[src/rtl/sparse_stream_pkg.sv]
// Shared token definitions for the sparse stream path: widths, token classes,
// ingress states and the token classifier.
package sparse_stream_pkg;

  localparam int unsigned TOKEN_WIDTH = 17;
  localparam int unsigned CTRL_BIT    = 16;
  localparam logic [1:0]  DONE_CODE   = 2'b01;

  typedef enum logic [1:0] {DATA, STOP, DONE} token_class_t;
  typedef enum logic [1:0] {OPEN, CLOSED, DRAINED} ingress_state_t;

  // Control tokens carry their sub-code in bits [9:8].
  function automatic token_class_t classify_token(input logic [TOKEN_WIDTH-1:0] tok);
    if (!tok[CTRL_BIT])
      return DATA;
    else if (tok[9:8] == DONE_CODE)
      return DONE;
    else
      return STOP;
  endfunction

endpackage

[src/rtl/stream_fifo.sv]
// First-word-fall-through FIFO; head word is combinational and reads as zero when empty.
module stream_fifo #(
  parameter int unsigned DATA_WIDTH = 17,
  parameter int unsigned DEPTH      = 4
) (
  input  logic                       clk,
  input  logic                       rst,
  input  logic                       flush,
  input  logic                       push,
  input  logic                       pop,
  input  logic [DATA_WIDTH-1:0]      wr_data,
  output logic [DATA_WIDTH-1:0]      rd_data,
  output logic [$clog2(DEPTH):0]     count
);

  localparam int unsigned AW = $clog2(DEPTH);

  logic [DATA_WIDTH-1:0] mem [DEPTH];
  logic [AW-1:0]         wr_ptr;
  logic [AW-1:0]         rd_ptr;
  logic                  empty;
  logic                  full;
  logic                  do_push;
  logic                  do_pop;

  assign empty   = (count == '0);
  assign full    = (count == (AW+1)'(DEPTH));
  assign do_push = push && !full;
  assign do_pop  = pop && !empty;
  assign rd_data = empty ? '0 : mem[rd_ptr];

  always_ff @(posedge clk or posedge rst) begin
    if (rst) begin
      wr_ptr <= '0;
      rd_ptr <= '0;
      count  <= '0;
    end else if (flush) begin
      wr_ptr <= '0;
      rd_ptr <= '0;
      count  <= '0;
    end else begin
      if (do_push) wr_ptr <= wr_ptr + 1'b1;
      if (do_pop)  rd_ptr <= rd_ptr + 1'b1;
      if (do_push && !do_pop)
        count <= count + 1'b1;
      else if (!do_push && do_pop)
        count <= count - 1'b1;
    end
  end

  always_ff @(posedge clk) begin
    if (do_push && !flush)
      mem[wr_ptr] <= wr_data;
  end

endmodule

[src/rtl/glb_stream_ingress.sv]
// GLB write-port ingress: buffers tokens, closes input after a done token and
// flags end of stream once it drains; keeps status counters for the harness.
module glb_stream_ingress
  import sparse_stream_pkg::*;
#(
  parameter int unsigned DATA_WIDTH = 17,
  parameter int unsigned DEPTH      = 4,
  parameter int unsigned CNT_WIDTH  = 16
) (
  input  logic                  clk,
  input  logic                  rst,
  input  logic                  flush,
  input  logic [DATA_WIDTH-1:0] in_data,
  input  logic                  in_valid,
  output logic                  in_ready,
  output logic [DATA_WIDTH-1:0] out_data,
  output logic                  out_valid,
  input  logic                  out_ready,
  output logic                  done,
  output logic [CNT_WIDTH-1:0]  data_count,
  output logic [CNT_WIDTH-1:0]  stop_count,
  output logic                  err_after_done
);

  localparam int unsigned CW = $clog2(DEPTH) + 1;

  logic [CW-1:0]  count;
  logic           empty;
  logic           full;
  logic           push;
  logic           pop;
  token_class_t   in_cls;
  token_class_t   out_cls;
  ingress_state_t st;
  ingress_state_t st_next;

  assign in_cls  = classify_token(in_data);
  assign out_cls = classify_token(out_data);
  assign empty   = (count == '0);
  assign full    = (count == CW'(DEPTH));

  // Ready comes from registered state only, keeping the GLB handshake loop-free.
  assign in_ready  = (st == OPEN) && !full;
  assign out_valid = (st != DRAINED) && !empty;
  assign push      = in_valid && in_ready;
  assign pop       = out_valid && out_ready;
  assign done      = (st == DRAINED);

  stream_fifo #(
    .DATA_WIDTH (DATA_WIDTH),
    .DEPTH      (DEPTH)
  ) u_fifo (
    .clk     (clk),
    .rst     (rst),
    .flush   (flush),
    .push    (push),
    .pop     (pop),
    .wr_data (in_data),
    .rd_data (out_data),
    .count   (count)
  );

  always_ff @(posedge clk or posedge rst) begin
    if (rst) st <= OPEN;
    else     st <= st_next;
  end

  always_comb begin
    st_next = st;
    if (flush)
      st_next = OPEN;
    else begin
      unique case (st)
        OPEN:    if (push && in_cls == DONE)  st_next = CLOSED;
        CLOSED:  if (pop && out_cls == DONE)  st_next = DRAINED;
        DRAINED: st_next = DRAINED;
        default: st_next = OPEN;
      endcase
    end
  end

  always_ff @(posedge clk or posedge rst) begin
    if (rst) begin
      data_count     <= '0;
      stop_count     <= '0;
      err_after_done <= 1'b0;
    end else if (flush) begin
      data_count     <= '0;
      stop_count     <= '0;
      err_after_done <= 1'b0;
    end else begin
      if (pop && out_cls == DATA && data_count != '1)
        data_count <= data_count + 1'b1;
      if (pop && out_cls == STOP && stop_count != '1)
        stop_count <= stop_count + 1'b1;
      if (st != OPEN && in_valid)
        err_after_done <= 1'b1;
    end
  end

endmodule

[config.mk]
export PLATFORM = asap7
export DESIGN_NAME = glb_stream_ingress
export DESIGN_NICKNAME = d
export VERILOG_FILES = /design/src/rtl/sparse_stream_pkg.sv /design/src/rtl/stream_fifo.sv /design/src/rtl/glb_stream_ingress.sv
export SDC_FILE = /design/constraint.sdc
export NUM_CORES = 1
export LEC_CHECK = 0
export BUFFER_PORTS_ARGS = -buffer_cell BUFx2_ASAP7_75t_R
export CAP_MARGIN = 20
export CORE_MARGIN = 2.5
export CORE_UTILIZATION = 55
export CORNER = WC
export DETAILED_ROUTE_END_ITERATION = 8
export GPL_TIMING_DRIVEN = 0
export PLACE_DENSITY = 0.77
export REMOVE_ABC_BUFFERS = 1
export SLEW_MARGIN = 5
export SYNTH_ARGS = -nofsm -noshare
export SYNTH_HDL_FRONTEND = slang
export SYNTH_SLANG_ARGS = --single-unit
[constraint.sdc]
# times in ps, capacitances in fF
create_clock -name clk -period 560 [get_ports clk]
set_input_delay 28 -clock clk [delete_from_list [all_inputs] [get_ports clk]]
set_output_delay 28 -clock clk [all_outputs]
set_load 3 [all_outputs]
==> results of run 1 <==
==> final cells by class <==
cell class | count | share of cell area, %
Multi-Input combinational cell | 391 | 39.8
Inverter | 81 | 3.63
Tap cell | 88 | 2.60
Clock inverter | 4 | 0.605
Timing Repair Buffer | 151 | 13.4
Sequential cell | 110 | 36.2
Tie cell | 42 | 1.86
Clock buffer | 12 | 1.89
==> layer usage <==
metal | wire [um] | share of wire [%]
M3 | 788 | 48
M6 | 0 | 0
M5 | 33 | 2.0
M2 | 645 | 39
M7 | 0 | 0
M4 | 171 | 10
==> power groups by stage <==
stage | Combinational (mW) | Clock, mW | Sequential, mW
final | 0.384 | 0.118 | 0.299
after global routing | 0.405 | 0.125 | 0.304
after CTS | 0.386 | 0.120 | 0.301
after detailed placement | 0.378 | 0 | 0.309
after global placement | 0.338 | 0 | 0.324
after floorplan | 0.279 | 0 | 0.318
==> registers in the layout, summed over array words and instances (netlist names) <==
signal,count
st,2
u_fifo.count,3
u_fifo.mem,68
stop_count,16
data_count,16
u_fifo.rd_ptr,2
err_after_done,1
u_fifo.wr_ptr,2
==> worst max-delay path by stage <==
stage / startpoint / endpoint / slack (ps) / cells after the start
2_1_floorplan: u_fifo.rd_ptr[0] / stop_count[7] / -248 / 6
3_3_place_gp: u_fifo.rd_ptr[0] / stop_count[7] / -352 / 6
3_5_place_dp: u_fifo.rd_ptr[1] / stop_count[7] / -134 / 6
4_1_cts: u_fifo.rd_ptr[0] / stop_count[7] / 0.5 / 8
5_1_grt: u_fifo.count[0] / u_fifo.mem[2][3] / 1 / 9
6_report: u_fifo.count[0] / u_fifo.mem[3][15] / 14 / 9
==> cell usage after synthesis (3+ instances only) <==
| cell type | number |
|---|---|
| OR4x1 | 10 |
| OR2x2 | 4 |
| NAND3x1 | 3 |
| AND5x1 | 4 |
| XNOR2x2 | 12 |
| NOR3x1 | 4 |
| OA21x2 | 78 |
| OA211x2 | 41 |
| INVx1 | 81 |
| OR3x1 | 18 |
| NAND2x1 | 90 |
| AOI21x1 | 3 |
| BUFx3 | 10 |
| AND2x2 | 18 |
| NOR2x1 | 34 |
| BUFx2 | 30 |
| OAI21x1 | 8 |
| DFFHQNx1 | 68 |
| AO21x2 | 3 |
| AND3x1 | 20 |
| AO21x1 | 27 |
| DFFASRHQNx1 | 42 |
==> worst register-to-register path, stage delays in order (launching register included) <==
cell and delay [ps]:
DFFASRHQNx1 134, NAND2x1 50, OA211x2 70, NAND2x1 30, OR3x1 68, BUFx6f 44
BUFx6f 36, BUFx6f 37, NAND2x1 20, OA21x2 35
==> cell families (layout without fill, tap and decap cells) <==
family / Yosys count / after routing / synth area share [%]
other: 1 / 42 / 0.0533
and+or+nand+nor: 214 / 214 / 24.1
buffers and inverters: 123 / 248 / 8.40
AOI/OAI and AO/OA: 165 / 165 / 21.6
xor gates and xnor gates: 12 / 12 / 2.34
DFF: 110 / 110 / 43.6
==> cell usage in the layout, fill, tap and decap left out, drive strengths merged, types with 4 or more instances in the layout <==
cell type / netlist / routed
NOR2: 34 / 34
TIEHI: 1 / 42
OA211: 41 / 41
AO21: 30 / 30
DFFHQN: 68 / 68
DFFASRHQN: 42 / 42
OR4: 12 / 12
NOR3: 4 / 4
XNOR2: 12 / 12
OR2: 5 / 5
AND3: 20 / 20
AND5: 4 / 4
AND2: 18 / 18
INV: 81 / 84
BUF: 42 / 163
OAI21: 8 / 8
NAND2: 90 / 90
OR3: 18 / 18
OA21: 78 / 78
==> stage by stage <==
stage / total power [mW] / cells / utilization [%]
after floorplan: 0.597 / 624 / -
after global placement: 0.663 / 786 / 61.3
after detailed placement: 0.687 / 815 / 64.4
after CTS: 0.806 / 877 / 68.4
after global routing: 0.833 / 879 / 68.5
final: 0.802 / 879 / 68.5
==> what timing repair did <==
action	in CTS	in global routing
setup buffers	1	1
hold endpoints to repair	94	1
hold buffers	45	1
setup endpoints to repair	51	1
cloned	0	0
gates resized for setup	1	0
==> impl_results.md, run 1 <==
- Status: finished clean
- Root Driver: BUFx4
- Bufs on Longest Clock Path: 2
- GRT Overall Usage: under 10%
- Die area: 296 um^2
- Avg Inst Size Synth: 0.131 um^2
- Critical path launch point type: flip-flop
- Pre-antenna DRT Iters: 4
- Worst vdd ir: between 0.002 and 0.003 V
- Post-DRT Antenna Nets: 0
- Layout fillers: 735
- DR iter-0 viols: around 120
- Max-slew headroom: slightly above 60%
- Slowest CP cell: DFFASRHQNx1
- Leak: between 1000 and 1500 nW
- Avg WL per Cell: approximately 1.9 um
- Multi-input gate area: slightly below 40 um^2
- Max Cap Violations: 0
- Most Crowded Layer GR: M2
- Final Net Count: 808
- Post-synthesis sequential area ratio: 43.6%
- Final setup viols: 0
- Total wire length: ~1600 um
- Die height: roughly 17 um
- M4 GRT Util: between 2 and 2.5%
- Crit Path Max Fanout: 9
- # port buffers: between 70 and 80
- Reg2reg start: u_fifo.count[0]
- Final Hold Vio Count: 0
- Async S/R FF share, synth: 38.2%
- M3 usage: 13.3%
- Post-placement setup slack: -134 ps
- Power per cell area: roughly 8100 nW/um^2
- GPL Wtd Cong: 0.539
- Reg2reg end: u_fifo.mem[3][15]
- Clock slew at reported path FFs: about 50 ps
- Share of cells above drive strength 1: roughly 42%
- CP endpoint kind: flip-flop
- Register area: ~36 um^2
- DP Area: approximately 93 um^2
- Total core area: 144 um^2
- Pin count of the biggest net entering global routing: 26
- # diodes: 0
- GRT overflow: 0
- Clock latency on the worst-skew pair: approximately 100 ps
- Area delta synth->final: 20.5%
- HP Class: primary input to async pin
- Synth area leaders: DFFHQNx1 24%, DFFASRHQNx1 19%, OA21x2 9.7%
- Clock power share: ~15%
- Switch Pwr: ~280 uW
- Worst hold slack: between 7 and 8 ps
- Cell Chain, Critical Path: NAND2x1 -> OA211x2 -> NAND2x1 -> OR3x1 -> BUFx6f -> BUFx6f -> BUFx6f -> NAND2x1 -> OA21x2
- Worst-margin pin slew: 123 ps
- Reg2Reg Setup Slack: between 10 and 15 ps
- Row count: 44
- Final Skew: about 8 ps
- Top-area cell type share of the netlist area: between 20% and 30%
- TritonCTS clock tree: done
- CTS Buf Count: 9
- Initial Util: 56.9%
- Reg2reg path depth: 9
- Max-slew violation count: 0
- RSZ-0062 raised after global routing: false
- Ys flop type: DFFHQNx1
- Netlist cell types: 34
- I/O Pins: 75
- Switching part of the total power: 35.0%
- Ys Warns: 1
- GRT M2 Usage: roughly 15%
- Flop pwr share: a little under two fifths
- Post-Synthesis Cell Area: around 82 um^2
- CP max stage delay: roughly 130 ps
- Worst path bufs/invs: 3
- First-pass GRT wire length: ~2700 um
- Pint: about 520 uW
- Post-Syn Instances: about 630
- Final HPWL DP: roughly 1200 um
- Post-route cell area: roughly 99 um^2
- Setup TNS: 0 ps
- Fmax: roughly 1800 MHz
- CTS Sinks: 110
- Period minus WS final: about 550 ps
- WP data required: roughly 640 ps
- Htree depth: 3
- Area leader, netlist: DFFHQNx1
- Crit-path leading delay family: simple AND/OR/NAND/NOR gates
- Seq cells post-synth: 110
- Comb pwr share: approximately 48%
- Die width: 17.2 um
- Via density: between 6 and 7
- Drt drc: 0
- Worst Path Arrival: 625 ps
- Slack of the critical path: between 10 and 15 ps
- Via count: between 5000 and 6000
- Tcrit/Tclk final: 97.4%
- Critical path type: flip-flop to flip-flop
- Vias in the first global route: around 5400
Power figures use the tool's default switching activity.
==> inputs of run 2 (changes only) <==
Settings changed: ABC_AREA set to 1, CORE_ASPECT_RATIO set to 1.5, CORE_UTILIZATION 55 to 50, PLACE_DENSITY 0.77 to 0.71.
==> run 2 against run 1 <==
Effect of this change: die area rose by 12%; synthesized cell count rose by 4.0%; wire length rose by 11%; count of clock-buffer cells in the layout fell by 2; critical path depth did not move; worst setup slack improved by 12 ps; highest routed layer unchanged; synthesized area rose by 5.4%; flip-flop and latch count did not move; cell area rose by 5.2%; largest cell class unchanged; final cell count rose by 6.6%.
==> impl_results.md, run 2 <==
- Final Skew: 8.58 ps (was 8.02 ps)
- Worst Path Arrival: 632 ps (was 625 ps)
- Area delta synth->final: 20.2% (was 20.5%)
- Post-Syn Instances: 650 (was 625)
- Worst vdd ir: 0.00270 V (was 0.00272 V)
- Critical path launch point type: flip-flop (unchanged)
- Die width: 15.7 um (was 17.2 um)
- Final Net Count: 838 (was 808)
- Fmax: 1870 MHz (was 1830 MHz)
- Via count: 6124 (was 5867)
- Via density: 6.54 (was 6.67)
- Synth area leaders: DFFHQNx1 23%, DFFASRHQNx1 18%, AO21x1 13% (was DFFHQNx1 24%, DFFASRHQNx1 19%, OA21x2 9.7%)
- # diodes: 0 (unchanged)
- Status: finished clean (unchanged)
- GRT Overall Usage: 6.56% (was 6.71%)
- Seq cells post-synth: 110 (unchanged)
- Root Driver: BUFx4 (unchanged)
- Total wire length: 1810 um (was 1640 um)
- Ys Warns: 1 (unchanged)
- Clock latency on the worst-skew pair: 101 ps (was 100 ps)
- Post-DRT Antenna Nets: 0 (unchanged)
- Die height: 21.1 um (was 17.2 um)
- GRT overflow: 0 (unchanged)
- Post-Synthesis Cell Area: 86.5 um^2 (was 82.1 um^2)
- Cell Chain, Critical Path: NAND2x1 -> OA21x2 -> NAND2x2 -> NOR2x2 -> AND3x1 -> BUFx6f -> BUFx6f -> NOR2x1 -> AO21x1 (was NAND2x1 -> OA211x2 -> NAND2x1 -> OR3x1 -> BUFx6f -> BUFx6f -> BUFx6f -> NAND2x1 -> OA21x2)
- Most used standard cell by instance count after synthesis: AO21x1 (was NAND2x1)
- Avg WL per Cell: 1.93 um (was 1.86 um)
- Worst-margin pin slew: 128 ps (was 123 ps)
- HP Class: primary input to flip-flop (was primary input to async pin)
- Slack of the critical path: 26.4 ps (was 14.5 ps)
- Largest Register: u_fifo.mem (unchanged)
- Biggest regs: u_fifo.mem (68), data_count (16), stop_count (16) (unchanged)
- Bufs on Longest Clock Path: 2 (unchanged)
- # port buffers: 74 (unchanged)
- Row count: 58 (was 44)
- Final HPWL DP: 1350 um (was 1220 um)
- Commonest non-fill, non-tap cells in the layout: 133 x AO21x1, 120 x BUFx2, 105 x NOR2x1 (was 123 x BUFx2, 90 x NAND2x1, 78 x INVx1, 78 x OA21x2, 68 x DFFHQNx1)
- TritonCTS clock tree: done (unchanged)
- Die area: 332 um^2 (was 296 um^2)
- First-pass GRT wire length: 2920 um (was 2660 um)
- CP endpoint kind: flip-flop (unchanged)
- Slowest CP cell: DFFASRHQNx1 (unchanged)
- Clock slew at reported path FFs: 51 ps (was 49 ps)
- CTS Buf Count: 9 (unchanged)
- Area leader, netlist: DFFHQNx1 (unchanged)
- Final Hold Vio Count: 0 (unchanged)
- Drt drc: 0 (unchanged)
- Max Cap Violations: 0 (unchanged)
- Share of cells above drive strength 1: 26.1% (was 42.4%)
- Power per cell area: 7450 nW/um^2 (was 8110 nW/um^2)
- Critical path type: flip-flop to flip-flop (unchanged)
- Post-placement setup slack: -224 ps (was -134 ps)
- Synth cell count leaders: 133 x AO21x1, 105 x NOR2x1, 68 x DFFHQNx1 (was 90 x NAND2x1, 81 x INVx1, 78 x OA21x2)
- RSZ-0062 raised after global routing: false (unchanged)
- Max reg flops: 68 (unchanged)
- Pre-antenna DRT Iters: 3 (was 4)
- GPL Wtd Cong: 0.517 (was 0.539)
- I/O Pins: 75 (unchanged)
- Period minus WS final: 534 ps (was 546 ps)
- CP max stage delay: 139 ps (was 134 ps)
- Pin count of the biggest net entering global routing: 35 (was 26)
- Max-slew violation count: 0 (unchanged)
- Ys flop type: DFFHQNx1 (unchanged)
- Worst hold slack: 3.23 ps (was 7.29 ps)
- Total core area: 167 um^2 (was 144 um^2)
- Final setup viols: 0 (unchanged)
- Initial Util: 51.7% (was 56.9%)
- Htree depth: 3 (unchanged)
- Leak: 1200 nW (about the same)
- WP data required: 659 ps (was 639 ps)
- Top-area cell type share of the netlist area: 22.9% (was 24.2%)
- Post-layout util: 62.1% (was 68.5%)
- Async S/R FF share, synth: 38.2% (unchanged)
- Max-slew headroom: 60.0% (was 61.6%)
- Most Frequent Cell on Critical Path: BUFx6f
- Layout fillers: 861 (was 735)
- Netlist cell types: 30 (was 34)
- Crit Path Max Fanout: 9 (unchanged)
- Tcrit/Tclk final: 95.3% (was 97.4%)
- Vias in the first global route: 5898 (was 5383)
- Commonest non-fill, non-tap cell in the layout: AO21x1 (was BUFx2)
- Avg Inst Size Synth: 0.133 um^2 (was 0.131 um^2)
- DR iter-0 viols: 123 (was 117)
- Post-synthesis sequential area ratio: 41.3% (was 43.6%)
- CTS Sinks: 110 (unchanged)
run 2: cell count changes in the layout (fill, tap and decap cells not counted), sizes merged, moves of 40 or more:
cell	previous run	this run
OA211	41	0
AOI21	3	43
OA21	78	9
NOR2	34	107
AO21	30	133
NAND2	90	49
run 2: cell type report:
cell class                      instances  area [um^2]  share of cell area [%]
Inverter                               56         2.60                    2.50
Clock inverter                          6        0.889                   0.855
Clock buffer                           10        0.991                   0.953
Multi-Input combinational cell        445         44.8                    43.1
Tap cell                              116         3.38                    3.25
Timing Repair Buffer                  152         13.8                    13.2
Sequential cell                       110         35.8                    34.4
Tie cell                               42         1.84                    1.77
run 2: worst paths after layout:
check	cells after the start	to	slack (ps)	startpoint
setup / recovery	9	u_fifo.mem[1][7]	26	u_fifo.count[0]
hold / removal	5	u_fifo.count[1]	3	in_valid
setup reg to reg	9	u_fifo.mem[1][7]	26	u_fifo.count[0]
hold reg to reg	1	data_count[9]	80	data_count[9]
max in group asynchronous	6	stop_count[14]	484	rst
min in group asynchronous	5	data_count[15]	8	rst
run 2: repair_timing:
action,CTS,global route
setup buffers,6,1
cloned,0,0
hold buffers,39,3
pin swaps,0,1
setup endpoints to repair,50,12
resized for setup,2,2
hold endpoints to repair,96,5
run 2: power by group:
part | switching (mW) | internal, mW
Combinational | 0.184 | 0.171
Sequential | 0.0494 | 0.273
Clock | 0.0658 | 0.0309
run 2: kinds of logic after synthesis:
kind of cell              synth area share [%]
xor gates and xnor gates                  3.15
buffers and inverters                     6.88
other                                   0.0506
AOI/OAI and AO/OA                         25.8
DFF                                       41.3
and+or+nand+nor                           22.8
run 2: routing by layer:
| layer | wire [um] | GRT usage [%] | vias up |
|---|---|---|---|
| M7 | 0 | 0 | - |
| M6 | 0 | 0 | 0 |
| M5 | 27 | 1.06 | 0 |
| M4 | 165 | 2.53 | 36 |
| M3 | 950 | 14.2 | 264 |
| M2 | 669 | 13.8 | 3408 |
| M1 | - | - | 2416 |
run 2: worst max-delay path, delay by kind of cell (launching register included):
family                 cells  cell delay, ps
buffers and inverters      2              88
AOI/OAI and AO/OA          2              87
and+or+nand+nor            5             213
DFF                        1             139
run 2: through the flow:
stage | TNS [ps] | cells | instance area (um^2) | total power [mW]
4_1_cts | 0 | 930 | 103 | 0.778
2_1_floorplan | -8478 | 653 | 84.9 | 0.592
3_5_place_dp | -5872 | 869 | 97.7 | 0.677
3_3_place_gp | -21585 | 843 | 93.7 | 0.659
5_1_grt | 0 | 937 | 104 | 0.805
6_report | 0 | 937 | 104 | 0.775
